**config.mk**
```make
export PLATFORM = ihp-sg13g2
export DESIGN_NAME = cnn_operand_loader_flat
export DESIGN_NICKNAME = d
export VERILOG_FILES = /design/src/rtl/cnn_operand_loader_if.sv /design/src/rtl/cnn_operand_loader.sv /design/src/flat_wrapper.sv
export SDC_FILE = /design/constraint.sdc
export NUM_CORES = 1
export LEC_CHECK = 0
export ABC_AREA = 1
export BUFFER_PORTS_ARGS = -buffer_cell sg13g2_buf_4
export CAP_MARGIN = 10
export CORE_MARGIN = 20
export CORE_UTILIZATION = 50
export DETAILED_ROUTE_END_ITERATION = 10
export HOLD_SLACK_MARGIN = 0.1
export PLACE_DENSITY_LB_ADDON = 0.15
export SETUP_SLACK_MARGIN = 0.15
export SYNTH_ARGS = -nofsm -noshare
export SYNTH_HDL_FRONTEND = slang
export SYNTH_SLANG_ARGS = --single-unit
```
**constraint.sdc**
```tcl
create_clock -name Clk -period 3.55 [get_ports Clk]
set_input_delay 0.355 -clock Clk [delete_from_list [all_inputs] [get_ports Clk]]
set_output_delay 0.355 -clock Clk [all_outputs]
set_load 0.01 [all_outputs]
```
**src/rtl/cnn_operand_loader_if.sv**
```systemverilog
// Stream-in / frame-out bundle for the CNN operand loader.
// Latency: n/a (signal bundle only).
// Backpressure: S_Ready throttles the byte stream; Frm_Ack releases a held frame.
// Ports: S_Data/S_Valid/S_Last/S_Ready byte stream; Pix_Flat/Wgt_Flat frame buses;
//        Frm_Valid/Frm_Ack frame handshake; Frame_Err framing-error pulse.
interface cnn_operand_loader_if #(
    parameter int DATA_W = 8,
    parameter int N_IN   = 16,
    parameter int N_FILT = 4
);
    logic [DATA_W-1:0]             S_Data;
    logic                          S_Valid;
    logic                          S_Last;
    logic                          S_Ready;
    logic [N_IN*DATA_W-1:0]        Pix_Flat;
    logic [N_FILT*N_IN*DATA_W-1:0] Wgt_Flat;
    logic                          Frm_Valid;
    logic                          Frm_Ack;
    logic                          Frame_Err;

    // Producer/consumer side: drives the stream and acknowledges frames.
    modport master (
        output S_Data, S_Valid, S_Last, Frm_Ack,
        input  S_Ready, Pix_Flat, Wgt_Flat, Frm_Valid, Frame_Err
    );

    // Loader side.
    modport slave (
        input  S_Data, S_Valid, S_Last, Frm_Ack,
        output S_Ready, Pix_Flat, Wgt_Flat, Frm_Valid, Frame_Err
    );
endinterface

```
**src/rtl/cnn_operand_loader.sv**
```systemverilog
// Byte-serial loader: assembles 16 pixels + 4x16 weights into flat buses for the CNN core.
// Latency: Frm_Valid rises one edge after the final beat; best-case frame period FRM_LEN+1.
// Backpressure: S_Ready low while a frame is held, until the cycle after Frm_Ack.
// Ports: Clk, Rst (sync, active-high); bus = slave side of cnn_operand_loader_if.
module cnn_operand_loader #(
    parameter int DATA_W = 8,
    parameter int N_IN   = 16,
    parameter int N_FILT = 4
) (
    input  logic                   Clk,
    input  logic                   Rst,
    cnn_operand_loader_if.slave    bus
);
    localparam int FRM_LEN = N_IN * (1 + N_FILT);
    localparam int CNT_W   = $clog2(FRM_LEN);
    localparam int PIX_W   = N_IN * DATA_W;
    localparam int WGT_W   = N_FILT * N_IN * DATA_W;

    typedef enum logic [1:0] {
        LOAD_IN = 2'd0,
        LOAD_W  = 2'd1,
        HOLD    = 2'd2
    } state_e;

    state_e             state_q, state_d;
    logic [CNT_W-1:0]   cnt_q, cnt_d;
    logic [PIX_W-1:0]   pix_q, pix_d;
    logic [WGT_W-1:0]   wgt_q, wgt_d;
    logic               frm_vld_q, frm_vld_d;
    logic               frame_err_q, frame_err_d;

    logic               s_rdy;
    logic               accept;
    logic               at_end;
    logic               bad_last;
    logic [CNT_W-1:0]   wgt_idx;

    // State register: every flop in the block, including the data buses.
    always_ff @(posedge Clk) begin
        if (Rst) begin
            state_q     <= LOAD_IN;
            cnt_q       <= '0;
            pix_q       <= '0;
            wgt_q       <= '0;
            frm_vld_q   <= 1'b0;
            frame_err_q <= 1'b0;
        end else begin
            state_q     <= state_d;
            cnt_q       <= cnt_d;
            pix_q       <= pix_d;
            wgt_q       <= wgt_d;
            frm_vld_q   <= frm_vld_d;
            frame_err_q <= frame_err_d;
        end
    end

    // Next-state and datapath.
    always_comb begin
        state_d     = state_q;
        cnt_d       = cnt_q;
        pix_d       = pix_q;
        wgt_d       = wgt_q;
        frm_vld_d   = frm_vld_q;
        frame_err_d = 1'b0;

        accept   = bus.S_Valid && s_rdy;
        at_end   = (cnt_q == CNT_W'(FRM_LEN - 1));
        // S_Last must coincide exactly with the last beat position.
        bad_last = (bus.S_Last != at_end);
        wgt_idx  = cnt_q - CNT_W'(N_IN);

        // Byte write happens on every accepted beat, including an erroneous one;
        // stale bytes are simply overwritten by the next frame.
        if (accept) begin
            if (cnt_q < CNT_W'(N_IN)) begin
                pix_d[int'(cnt_q)*DATA_W +: DATA_W] = bus.S_Data;
            end else begin
                wgt_d[int'(wgt_idx)*DATA_W +: DATA_W] = bus.S_Data;
            end
        end

        case (state_q)
            LOAD_IN, LOAD_W: begin
                if (accept) begin
                    if (bad_last) begin
                        frame_err_d = 1'b1;
                        cnt_d       = '0;
                        state_d     = LOAD_IN;
                    end else if (at_end) begin
                        frm_vld_d = 1'b1;
                        cnt_d     = '0;
                        state_d   = HOLD;
                    end else begin
                        cnt_d = cnt_q + CNT_W'(1);
                        if (cnt_q == CNT_W'(N_IN - 1)) begin
                            state_d = LOAD_W;
                        end
                    end
                end
            end
            HOLD: begin
                if (bus.Frm_Ack) begin
                    frm_vld_d = 1'b0;
                    state_d   = LOAD_IN;
                end
            end
            default: begin
                state_d = LOAD_IN;
                cnt_d   = '0;
            end
        endcase
    end

    // Outputs: ready is a decode of state only, gated by reset.
    always_comb begin
        s_rdy = ((state_q == LOAD_IN) || (state_q == LOAD_W)) && !Rst;
    end

    assign bus.S_Ready   = s_rdy;
    assign bus.Pix_Flat  = pix_q;
    assign bus.Wgt_Flat  = wgt_q;
    assign bus.Frm_Valid = frm_vld_q;
    assign bus.Frame_Err = frame_err_q;

endmodule

```
**src/flat_wrapper.sv**
```systemverilog
// flat-port wrapper written by rule: the top's interface ports become plain ports
module cnn_operand_loader_flat 
#(
    parameter int DATA_W = 8,
    parameter int N_IN   = 16,
    parameter int N_FILT = 4
)
  (Clk, Rst, bus_S_Data, bus_S_Valid, bus_S_Last, bus_Frm_Ack, bus_S_Ready, bus_Pix_Flat, bus_Wgt_Flat, bus_Frm_Valid, bus_Frame_Err);
  cnn_operand_loader_if #(.DATA_W(DATA_W), .N_IN(N_IN), .N_FILT(N_FILT)) bus_i ();
  input  logic Clk;
  input  logic Rst;
  input wire logic [$bits(bus_i.S_Data)-1:0] bus_S_Data;
  input wire logic [$bits(bus_i.S_Valid)-1:0] bus_S_Valid;
  input wire logic [$bits(bus_i.S_Last)-1:0] bus_S_Last;
  input wire logic [$bits(bus_i.Frm_Ack)-1:0] bus_Frm_Ack;
  output wire logic [$bits(bus_i.S_Ready)-1:0] bus_S_Ready;
  output wire logic [$bits(bus_i.Pix_Flat)-1:0] bus_Pix_Flat;
  output wire logic [$bits(bus_i.Wgt_Flat)-1:0] bus_Wgt_Flat;
  output wire logic [$bits(bus_i.Frm_Valid)-1:0] bus_Frm_Valid;
  output wire logic [$bits(bus_i.Frame_Err)-1:0] bus_Frame_Err;
  assign bus_i.S_Data = bus_S_Data;
  assign bus_i.S_Valid = bus_S_Valid;
  assign bus_i.S_Last = bus_S_Last;
  assign bus_i.Frm_Ack = bus_Frm_Ack;
  assign bus_S_Ready = bus_i.S_Ready;
  assign bus_Pix_Flat = bus_i.Pix_Flat;
  assign bus_Wgt_Flat = bus_i.Wgt_Flat;
  assign bus_Frm_Valid = bus_i.Frm_Valid;
  assign bus_Frame_Err = bus_i.Frame_Err;
  cnn_operand_loader #(.DATA_W(DATA_W), .N_IN(N_IN), .N_FILT(N_FILT)) u_core (.Clk(Clk), .Rst(Rst), .bus(bus_i));
endmodule
```
======== Word level (Yosys, flattened, before mapping) ========
Cells that the tools add are included.
word-level totals
  logic and storage cells ................. 60
  bits in registers ....................... 651
operators by class
  add/subtract/negate cells ............... 4
  shifts and indexed selects .............. 4
  reductions and logical operators ........ 13
  bitwise operators ....................... 4
  multiplexer cells ....................... 18
  equal/unequal tests ..................... 10
  order comparisons ....................... 1
operators by type and width
  kind                                                        number
  bitwise mux 512 bit                                         1
  variable shift 8 x 33 -> 512 bit, first input constant      1
  indexed part select 8 x 33 -> 512 bit                       1
  bitwise mux 128 bit                                         1
  variable shift 8 x 33 -> 128 bit, first input constant      1
  indexed part select 8 x 33 -> 128 bit                       1
  negation 10 -> 33 bit                                       2
  2-to-1 mux 7 bit                                            3
  one-hot mux 7 bit (2 select lines)                          1
  2-to-1 mux 2 bit                                            5
  adder 7 x 1 -> 7 bit, second input constant                 1
  == test 7 x 4 -> 1 bit, second input constant               1
  == test 7 bit, second input constant                        1
  less-than comparator 7 x 5 -> 1 bit, second input constant  1
  subtractor 7 x 5 -> 7 bit, second input constant            1
  AND reduction 2 bit                                         3
  2-to-1 mux 1 bit                                            5
  AND reduction 5 bit                                         1
  inequality test 2 x 1 -> 1 bit, second input constant       2
  inequality test 2 bit, second input constant                2
  inequality test 4 x 1 -> 1 bit, second input constant       1
  inverter 1 bit                                              4
  one-hot mux 2 bit (2 select lines)                          1
  AND reduction 3 bit                                         1
  other kinds (11)                                            12

======== Logic depth before layout (Yosys ltp) ========
Gate-level depths: netlist (run 1).
  depth in word-level cells ............... 6
  depth in mapped cells ................... 19
  depth with buffers taken out ............ 13

======== Worst setup path after synthesis (run 1) ========
OpenSTA, ideal clock, no wires.
  path kind ............................... reg2reg
  start ................................... reg u_core.cnt_q[0]
  end ..................................... reg u_core.wgt_q[483], in the netlist u_core.bus.Wgt_Flat[483]
  period minus slack after synthesis ...... 1.556 ns
  data required time ...................... 3.422 ns
  path slack .............................. 1.994 ns
  data arrival time ....................... 1.429 ns
  stages on the path, launching flop included .. 19
  setup time .............................. 0.128 ns
  cells stage by stage .................... dfrbpq_1 buf_8 nor2_2 nand3_1 buf_4 nand2_2 nand3_1 nand2_2 buf_8 nand2_2 buf_8 nor2b_2 buf_8 buf_16 nand2_1 buf_8 inv_2 nor2_1 nor3_2
on the way
  longest elaborated chain between the ends .. 4
RTL lines
  what                                                                                              RTL line                  text
  start: declaration                                                                                cnn_operand_loader.sv:26  logic [CNT_W-1:0] cnt_q, cnt_d;
  start signal: assignment                                                                          cnn_operand_loader.sv:49  cnt_q <= cnt_d;
  subtractor 7 x 5 -> 7 bit                                                                         cnn_operand_loader.sv:70  wgt_idx = cnt_q - CNT_W'(N_IN);
  negation 10 -> 33 bit                                                                             cnn_operand_loader.sv:78  wgt_d[int'(wgt_idx)*DATA_W +: DATA_W] = bus.S_Data;
  indexed part select 8 x 33 -> 512 bit / variable shift 8 x 33 -> 512 bit (equally long branches)  cnn_operand_loader.sv:78
  bitwise mux 512 bit                                                                               cnn_operand_loader.sv:78
  end signal: assignment                                                                            cnn_operand_loader.sv:51  wgt_q <= wgt_d;
  end: declaration                                                                                  cnn_operand_loader.sv:28  logic [WGT_W-1:0] wgt_q, wgt_d;
Parallel ways exist; a longest one is shown, timed or not.
A chain may end at the register's enable or synchronous reset.

======== Worst setup path after layout (run 1) ========
  start ................................... reg u_core.cnt_q[1]
  end ..................................... reg u_core.wgt_q[456], in the netlist u_core.bus.Wgt_Flat[456]
Same word-level chain as after synthesis.

==> impl_metrics.tcl, run 1 <==
set metrics [dict create \
    netlist_instances 3692 \
    p_per_area_mw_per_mm2 227 \
    die_w_um 383 \
    die_y_um 383 \
    violations "max-fanout violations" \
    num_tap_cells 0 \
    setup_tns_ns 0 \
    drv_fanout 1 \
    synth_mux_area_share_pct 0 \
    wirelength_um 185000 \
    hold_viol_final 0 \
    critical_path.max_fanout 8 \
    clockBufferDepth 3 \
    synth_comb_area_leader "simple AND/OR/NAND/NOR gates" \
    hold_path_depth 3 \
    ys_ff_latch 651 \
    fin_skew_ns 0.0122 \
    ctsResizeCount 0 \
    cts_buffers 99 \
    min_from "bus_S_Last" \
    total_power_mw 17.3 \
    layout_setup_ws_ns 0.927 \
    fin_crit_sh_pct 73.9 \
    rsz0062_at_grt "false" \
    rr_worst_depth 13 \
    nNetsFinal 5096 \
    seq_area_frac_synth_pct 54.3 \
    first_iter_violations 2046 \
    place_ws_ns 0.984 \
    core_area_mm2 0.115 \
    ir_drop_uv 9320 \
    period_minus_slack_ns 2.62 \
    routabilityCongestion 0.616 \
    grt_max_degree 17 \
    r2r_start "u_core.cnt_q[1]" \
    grt_pass1_wl_um 258000 \
    ctsHoldBuffers 0 \
    max_freq_ghz 0.381 \
    max-slew-margin-rel_pct 69.0 \
    path_clk_slew_ns 0.03 \
    slew_viol_final 0 \
    holdPathEnd "u_core.state_q[1]" \
    min_path_type "input pin to register" \
    yosys_warnings 1 \
    grt_pass1_vias 29160 \
    area.growth.synth_to_final_pct 30.3 \
    arrival_ns 2.82 \
    dieArea_mm2 0.146 \
    cts.sinks 651 \
    critPathLaunchType "register" \
    cap_violations 0 \
    detail_route.vias_per_cell 5.87 \
    setup_viol 0 \
    p_leak_nw 2920 \
    tritoncts "done" \
    post_drt_wl_per_cell_um 36.4 \
    firstDrtPassIters 5 \
    cts_setup_buffers 0 \
    status "complete, but fails checks" \
    tightest_slew_ns 0.777 \
    dp_hpwl_um 151000 \
    initial_core_util_pct 51.0 \
    io_buffers 655 \
    cts.root.buffer_cell "buf_16" \
    timing.rr.end "u_core.bus.Wgt_Flat[456]" \
    synth.avg_cell_area_um2 15.9 \
    overflow 0 \
    drt.antenna.violating_nets 0 \
    synth-compound-area-share_pct 8.76 \
    io_pins 656 \
    rows 89 \
    critPathRequiredTime_ns 3.74 \
    drcViolationCount 0 \
    netlist_area_mm2 0.0587 \
    grt_usage_pct 16.1 \
    synthXorXnorAreaFrac_pct 0.124 \
    synthDistinctLibCells 29 \
    synthSimpleGateAreaFrac_pct 27.6 \
    ff2ff_setup_slack_ns 0.93 \
    crit_type "register to register" \
    n_antenna_cell 0 \
    num_vias 29905 \
    layout-drive-gt1-share_pct 20.8 \
    htreeDepth 4 \
    clk_latency_ns 0.35 \
    antenna_found_initial 0 \
    end_kind "register" \
]
[critical path, stage by stage (launching register included)]
cell	delay, ns
dfrbpq_1	0.22
nor2_2	0.13
nand3_1	0.31
nand2_2	0.12
nand2_2	0.10
nand2_2	0.14
nand2_2	0.17
nor2b_2	0.24
buf_1	0.35
nand2_1	0.27
buf_1	0.18
inv_4	0.06
nor2_1	0.04
nor3_1	0.12
[worst max-delay path by stage]
stage	from	endpoint	slack, ns	depth (start not counted)
floorplan	u_core.cnt_q[0]	u_core.bus.Wgt_Flat[483]	1.99	18
global placement	u_core.cnt_q[1]	u_core.bus.Wgt_Flat[137]	1.04	17
detailed placement	u_core.cnt_q[1]	u_core.bus.Wgt_Flat[139]	0.98	17
CTS	u_core.cnt_q[0]	u_core.bus.Wgt_Flat[137]	1.02	17
global route	u_core.cnt_q[0]	u_core.bus.Wgt_Flat[139]	0.71	17
finish	u_core.cnt_q[1]	u_core.bus.Wgt_Flat[456]	0.93	13
[flip-flops by register name, indices dropped and copies added (netlist names)]
name / flops
u_core.state_q: 2
u_core.cnt_q: 7
u_core.bus.Pix_Flat: 128
u_core.bus.Wgt_Flat: 512
u_core.bus.Frm_Valid: 1
u_core.bus.Frame_Err: 1
[stage by stage]
step | hold slack [ns] | cells | util (%) | area, µm²
after floorplan | 0.287 | 4342 | - | 63400
after global placement | 0.276 | 4982 | 61.9 | 71300
after detailed placement | 0.280 | 4982 | 61.9 | 71300
after CTS | 0.121 | 5096 | 66.4 | 76400
after global routing | 0.142 | 5096 | 66.4 | 76400
final | 0.221 | 5096 | 66.4 | 76400
[cells by family (layout without fill, tap and decap cells)]
| family | after synthesis | count (layout) |
|---|---|---|
| xor gates and xnor gates | 5 | 5 |
| DFF | 651 | 651 |
| other | 1 | 651 |
| and+or+nand+nor | 1949 | 1949 |
| AOI/OAI and AO/OA | 566 | 566 |
| buffers and inverters | 520 | 1274 |
[layer usage]
metal   part of all wire [%]  routed length [µm]  track usage (%)
Metal2                    48               89500             38.1
Metal3                    46               85100             26.3
Metal4                   5.6               10400            0.988
Metal5                  0.14                 252                0
[report_power, final]
group	switching, mW	internal (mW)
combinational	0.314	0.0545
clock	2.35	4.66
sequential	0.00271	9.95
total	2.66	14.7
[placed cells by master, fill, tap and decap left out, types with 37 or more instances in the layout]
master	count
a21oi_1	446
nor3_1	220
buf_4	655
dfrbpq_1	651
o21ai_1	118
nor2b_1	89
tiehi	651
nor2_2	52
inv_2	37
nand2_1	671
nor2_1	675
buf_1	280
nand3_1	38
nor3_2	91
inv_1	136
nand2_2	51
buf_16	114
[layout make-up]
| class | count | area [µm²] |
|---|---|---|
| tie cells | 651 | 4720 |
| repair buffers | 938 | 11600 |
| clock buffers | 114 | 5170 |
| inverters | 222 | 1690 |
| multi-input cells | 2520 | 21400 |
| fillers | 5722 | 38700 |
| flip-flops and latches | 651 | 31900 |
[Yosys cell counts (all sizes together)]
library cell / instances / area, µm²
a21oi: 446 / 4050
a22oi: 2 / 21.7
and2: 16 / 145
buf: 298 / 3700
dfrbpq: 651 / 31900
inv: 222 / 1690
nand2: 722 / 5430
nand2b: 14 / 127
nand3: 38 / 345
nand4: 18 / 196
nor2: 727 / 5460
nor2b: 97 / 909
nor3: 311 / 3480
nor4: 6 / 87.1
o21ai: 118 / 1070
tiehi: 1 / 7.26
xnor2: 5 / 72.6
Power figures use the tool's default switching activity.
==> run 2, diff against run 1 <==
- clock period: 3.55 -> 2.24 ns (I/O delays scaled with it)
==> run 2 against run 1 <==
Die area is the same. Critical path depth grew 2. Critical path type unchanged. Largest power group unchanged. Highest routed layer unchanged. Core utilization increased by 1.7 points. The run still ends with max-fanout violations unresolved. Largest cell class unchanged.
==> impl_metrics.tcl, run 2 (synthesized netlist as in run 1, its figures left out) <==
set metrics [dict create \
    tritoncts "done" \
    fin_skew_ns 0.00543 \
    ir_drop_uv 12700 \
    nNetsFinal 5259 \
    clk_latency_ns 0.35 \
    cp-endpoint "u_core.bus.Wgt_Flat[407]" \
    fillers 5593 \
    p_per_area_mw_per_mm2 350 \
    max_freq_ghz 0.496 \
    layout_setup_ws_ns 0.224 \
    io_pins 656 \
    antenna_found_initial 0 \
    htreeDepth 4 \
    first_iter_violations 2389 \
    drt.antenna.violating_nets 0 \
    ff2ff_setup_slack_ns 0.22 \
    drcViolationCount 0 \
    grt_pass1_wl_um 260000 \
    drv_fanout 1 \
    layout_commonest_cell "buf_4" \
    hold_viol_final 0 \
    layout_common_cells "buf_4, nor2_1, tiehi" \
    p_sw_mw 4.23 \
    max-slew-margin-rel_pct 80.4 \
    r2r_start "u_core.cnt_q[2]" \
    period_minus_slack_ns 2.02 \
    grt_usage_pct 16.1 \
    fin_crit_sh_pct 90.0 \
    rsz0062_at_grt "true" \
    rows 89 \
    slew_viol_final 0 \
    crit_type "register to register" \
    grt_max_degree 17 \
    setup_tns_ns 0 \
    routabilityCongestion 0.621 \
    num_tap_cells 0 \
    seqPwrFrac_pct 57.4 \
    timing.rr.end "u_core.bus.Wgt_Flat[407]" \
    total_power_mw 27.5 \
    tightest_slew_ns 0.491 \
    p_leak_nw 2840 \
    area.growth.synth_to_final_pct 33.7 \
    end_kind "register" \
    p_clk_share_pct 40.4 \
    p_comb_share_pct 2.2 \
    setup_viol 0 \
    p_sw_share_pct 15.4 \
    overflow 0 \
    p_int_mw 23.3 \
    critPathRequiredTime_ns 2.46 \
    die_y_um 383 \
    place_ws_ns -0.0493 \
    critical_path.max_fanout 7 \
    dp_hpwl_um 154000 \
    place_area_mm2 0.0720 \
    final_area_mm2 0.0784 \
    clockBufferDepth 3 \
    cap_violations 0 \
    status "complete, but fails checks" \
    firstDrtPassIters 5 \
    timing.hold.ws_ns 0.184 \
    cts.root.buffer_cell "buf_16" \
    n_antenna_cell 0 \
    arrival_ns 2.23 \
    cts_buffers 99 \
    path_clk_slew_ns 0.03 \
    core_area_mm2 0.115 \
    cts.sinks 651 \
    layout-drive-gt1-share_pct 23.3 \
    num_vias 30576 \
    post_drt_wl_per_cell_um 35.7 \
    critPathLaunch "u_core.cnt_q[2]" \
    io_buffers 655 \
    largest_reg_flops 512 \
    wirelength_um 188000 \
    rr_worst_depth 15 \
    detail_route.vias_per_cell 5.81 \
    violations "max-fanout violations" \
    min_path_type "input pin to register" \
    grt_pass1_vias 29477 \
    critPathLaunchType "register" \
    initial_core_util_pct 51.0 \
    dieArea_mm2 0.146 \
    die_w_um 383 \
]
==> run 2: worst max-delay path, stage by stage, from the launching register on <==
cell and delay [ns]:
dfrbpq_1 0.26, inv_4 0.07, nand3_1 0.08, buf_4 0.12, buf_1 0.07, buf_1 0.07
nand2_2 0.13, nor2_2 0.19, inv_8 0.06, nor2_2 0.09, inv_1 0.06, nor2_2 0.19
nand2_2 0.23, buf_1 0.15, nand2_1 0.05, a21oi_1 0.07
==> run 2: timing repair <==
action	in CTS	in global routing
pin swaps	3	20
gates resized for setup	14	97
hold endpoints to repair	16	0
hold buffers	10	0
cloned	0	0
setup endpoints to repair	110	490
setup buffers	7	66
==> run 2: power by group through the flow <==
stage | Sequential, mW | Clock [mW] | Combinational (mW)
2_1_floorplan | 15.9 | 0 | 0.348
3_3_place_gp | 15.9 | 0 | 0.547
3_5_place_dp | 15.9 | 0 | 0.548
4_1_cts | 15.8 | 11.1 | 0.562
5_1_grt | 15.8 | 11.5 | 0.668
6_report | 15.8 | 11.1 | 0.611
==> run 2: final cells by class <==
cell class | instances | area (µm²) | area share, %
inverter | 222 | 1710 | 2.17
tie | 651 | 4720 | 6.02
sequential | 651 | 31900 | 40.7
clock buffer | 114 | 5170 | 6.59
multi-input combinational | 2520 | 21600 | 27.6
timing repair buffer | 1101 | 13300 | 17.0
==> run 2: routing by layer <==
| layer | vias to the layer above | routed length (µm) | GRT usage, % | share of wire (%) |
|---|---|---|---|---|
| Metal5 | - | 168 | 0 | 0.090 |
| Metal4 | 24 | 11200 | 0.799 | 6.0 |
| Metal1 | 14799 | - | - | - |
| Metal2 | 14495 | 90500 | 38.8 | 48 |
| Metal3 | 1258 | 85600 | 26.3 | 46 |
==> run 2: stage by stage <==
step	instances	utilization, %
floorplan	4342	-
global placement	5062	62.5
detailed placement	5062	62.5
CTS	5193	67.3
global route	5259	68.1
finish	5259	68.1
==> run 2: how the worst min path moves through the flow <==
stage	from	cells past startpoint	endpoint	slack [ns]
detailed placement	u_core.bus.Pix_Flat[80]	2	u_core.bus.Pix_Flat[80]	0.28
floorplan	u_core.bus.Frm_Valid	2	u_core.bus.Frm_Valid	0.29
global route	bus_Frm_Ack	4	u_core.bus.Frm_Valid	0.15
finish	bus_Frm_Ack	4	u_core.bus.Frm_Valid	0.18
CTS	bus_Frm_Ack	4	u_core.bus.Frm_Valid	0.11
global placement	u_core.bus.Pix_Flat[84]	2	u_core.bus.Pix_Flat[84]	0.28
==> run 3, diff against run 2 <==
- CORE_ASPECT_RATIO: unset -> 1.5
- SKIP_CTS_REPAIR_TIMING: unset -> 1
==> run 3 against run 2 <==
The run still ends with max-fanout violations unresolved. Core utilization down 0.90 points. Register-to-register slack worse by 0.05 ns. First-iteration DRC count down 14%. Critical path depth down 2. Clock skew up 0.0015 ns. Flip-flop and latch count unchanged. Die area up 0.39%. Setup slack worse by 0.050 ns. Non-clock buffer count down 35. Global-route usage about the same. Largest power group unchanged. Highest routed layer unchanged.
==> impl_metrics.tcl, run 3 (synthesized netlist as in run 1, its figures left out) <==
set metrics [dict create \
    status "complete, but fails checks" \
    violations "max-fanout violations" \
    cap_violations 0 \
    overflow 0 \
    critPathSlowestCell "dfrbpq_1" \
    grt_pass1_vias 29448 \
    drt.antenna.violating_nets 0 \
    hold_viol_final 0 \
    tightest_slew_ns 0.518 \
    wirelength_um 186000 \
    ir_drop_uv 17900 \
    p_int_mw 23.3 \
    drv_fanout 1 \
    initial_core_util_pct 50.5 \
    htreeDepth 4 \
    end_kind "register" \
    fin_crit_sh_pct 92.2 \
    area.growth.synth_to_final_pct 33.1 \
    rows 110 \
    num_tap_cells 0 \
    die_w_um 320 \
    nNetsFinal 5224 \
    setup_viol 0 \
    final_util_pct 67.2 \
    worstPathCellList "nor2_2 -> nand3_1 -> buf_1 -> nor2_1 -> nand3_1 -> buf_8 -> nand2_1 -> inv_4 -> nand2_2 -> buf_1 -> nor2_1 -> nor2_1 -> nor3_2" \
    p_sw_share_pct 15.4 \
    largest_reg_flops 512 \
    period_minus_slack_ns 2.07 \
    routabilityCongestion 0.594 \
    arrival_ns 2.28 \
    cts.root.buffer_cell "buf_16" \
    p_clk_share_pct 40.4 \
    p_per_area_mw_per_mm2 352 \
    num_vias 30284 \
    total_power_mw 27.5 \
    io_buffers 655 \
    cts_buffers 99 \
    fillers 5757 \
    antenna_found_initial 3 \
    crit_type "register to register" \
    max-slew-margin-rel_pct 79.3 \
    firstDrtPassIters 5 \
    layout_common_cells "buf_4, nor2_1, dfrbpq_1, tiehi, nand2_1" \
    core_area_mm2 0.116 \
    die_y_um 460 \
    ff_latch_area_mm2 0.0319 \
    critPathLaunchType "register" \
    io_pins 656 \
    grt_pass1_wl_um 257000 \
    detail_route.vias_per_cell 5.80 \
    p_comb_share_pct 2.3 \
    layout_commonest_cell "buf_4" \
    path_common_cell "nor2_1" \
    clockBufferDepth 3 \
    drcViolationCount 0 \
    first_iter_violations 2056 \
    p_leak_nw 2910 \
    max_freq_ghz 0.484 \
    seqPwrFrac_pct 57.3 \
    critical_path.max_fanout 6 \
    min_path_type "input pin to register" \
    layout-drive-gt1-share_pct 23.0 \
    n_antenna_cell 0 \
    clk_latency_ns 0.35 \
    tritoncts "done" \
    grt_usage_pct 16.1 \
    fin_skew_ns 0.00691 \
    rsz0062_at_grt "true" \
    dieArea_mm2 0.147 \
    p_sw_mw 4.24 \
    critPathRequiredTime_ns 2.46 \
    cpPeakStageDelay_ns 0.23 \
    path_clk_slew_ns 0.03 \
    cts.sinks 651 \
    slew_viol_final 0 \
    dp_hpwl_um 152000 \
    post_drt_wl_per_cell_um 35.7 \
    multi_input_area_mm2 0.0216 \
    grt_max_degree 17 \
]
-- run 3: cell types whose count changed in the layout (fill, tap and decap cells not counted), sizes merged --
cell and delta:
dlygate4sd3 +1, buf -36
-- run 3: worst max-delay path, delay by kind of cell (launching register included) --
kind | cells | cell delay, ns
buffers and inverters | 4 | 0.53
DFF | 1 | 0.23
and+or+nand+nor | 9 | 1.18
-- run 3: per-layer routing --
metal / vias to the layer above / GRT usage, % / routed length, µm
Metal5: - / 0 / 259
Metal1: 14722 / - / -
Metal4: 24 / 0.625 / 9780
Metal3: 1145 / 26.6 / 86800
Metal2: 14393 / 38.4 / 89400
-- run 3: through the flow --
step | worst slack, ns | setup TNS, ns | instances | area [µm²] | hold slack (ns)
global placement | 0.0821 | 0 | 5063 | 72100 | 0.277
detailed placement | -0.0143 | -0.0143 | 5063 | 72100 | 0.280
CTS | -0.0120 | -0.0234 | 5177 | 77200 | -0.0130
finish | 0.174 | 0 | 5224 | 78100 | 0.167
floorplan | 0.684 | 0 | 4342 | 63400 | 0.287
global route | 0.0962 | 0 | 5224 | 78100 | 0.120
-- run 3: cell type report --
class	instances	share of cell area (%)
Clock buffer	114	6.62
Inverter	222	2.18
Multi-Input combinational cell	2520	27.7
Sequential cell	651	40.8
Tie cell	651	6.05
Timing Repair Buffer	1066	16.6
-- run 3: final timing paths --
kind | from | to | slack, ns | cells past startpoint
worst max register to register | u_core.cnt_q[1] | u_core.bus.Wgt_Flat[282] | 0.17 | 13
worst max-delay path | u_core.cnt_q[1] | u_core.bus.Wgt_Flat[282] | 0.17 | 13
worst min register to register | u_core.bus.Pix_Flat[106] | u_core.bus.Pix_Flat[106] | 0.29 | 2
worst min-delay path | bus_Frm_Ack | u_core.bus.Frm_Valid | 0.17 | 4
-- run 3: power groups by stage --
| stage | clock [mW] | combinational (mW) | sequential, mW |
|---|---|---|---|
| floorplan | 0 | 0.348 | 15.9 |
| global placement | 0 | 0.564 | 15.9 |
| detailed placement | 0 | 0.566 | 15.9 |
| CTS | 11.1 | 0.569 | 15.8 |
| global route | 11.5 | 0.680 | 15.8 |
| finish | 11.1 | 0.621 | 15.8 |
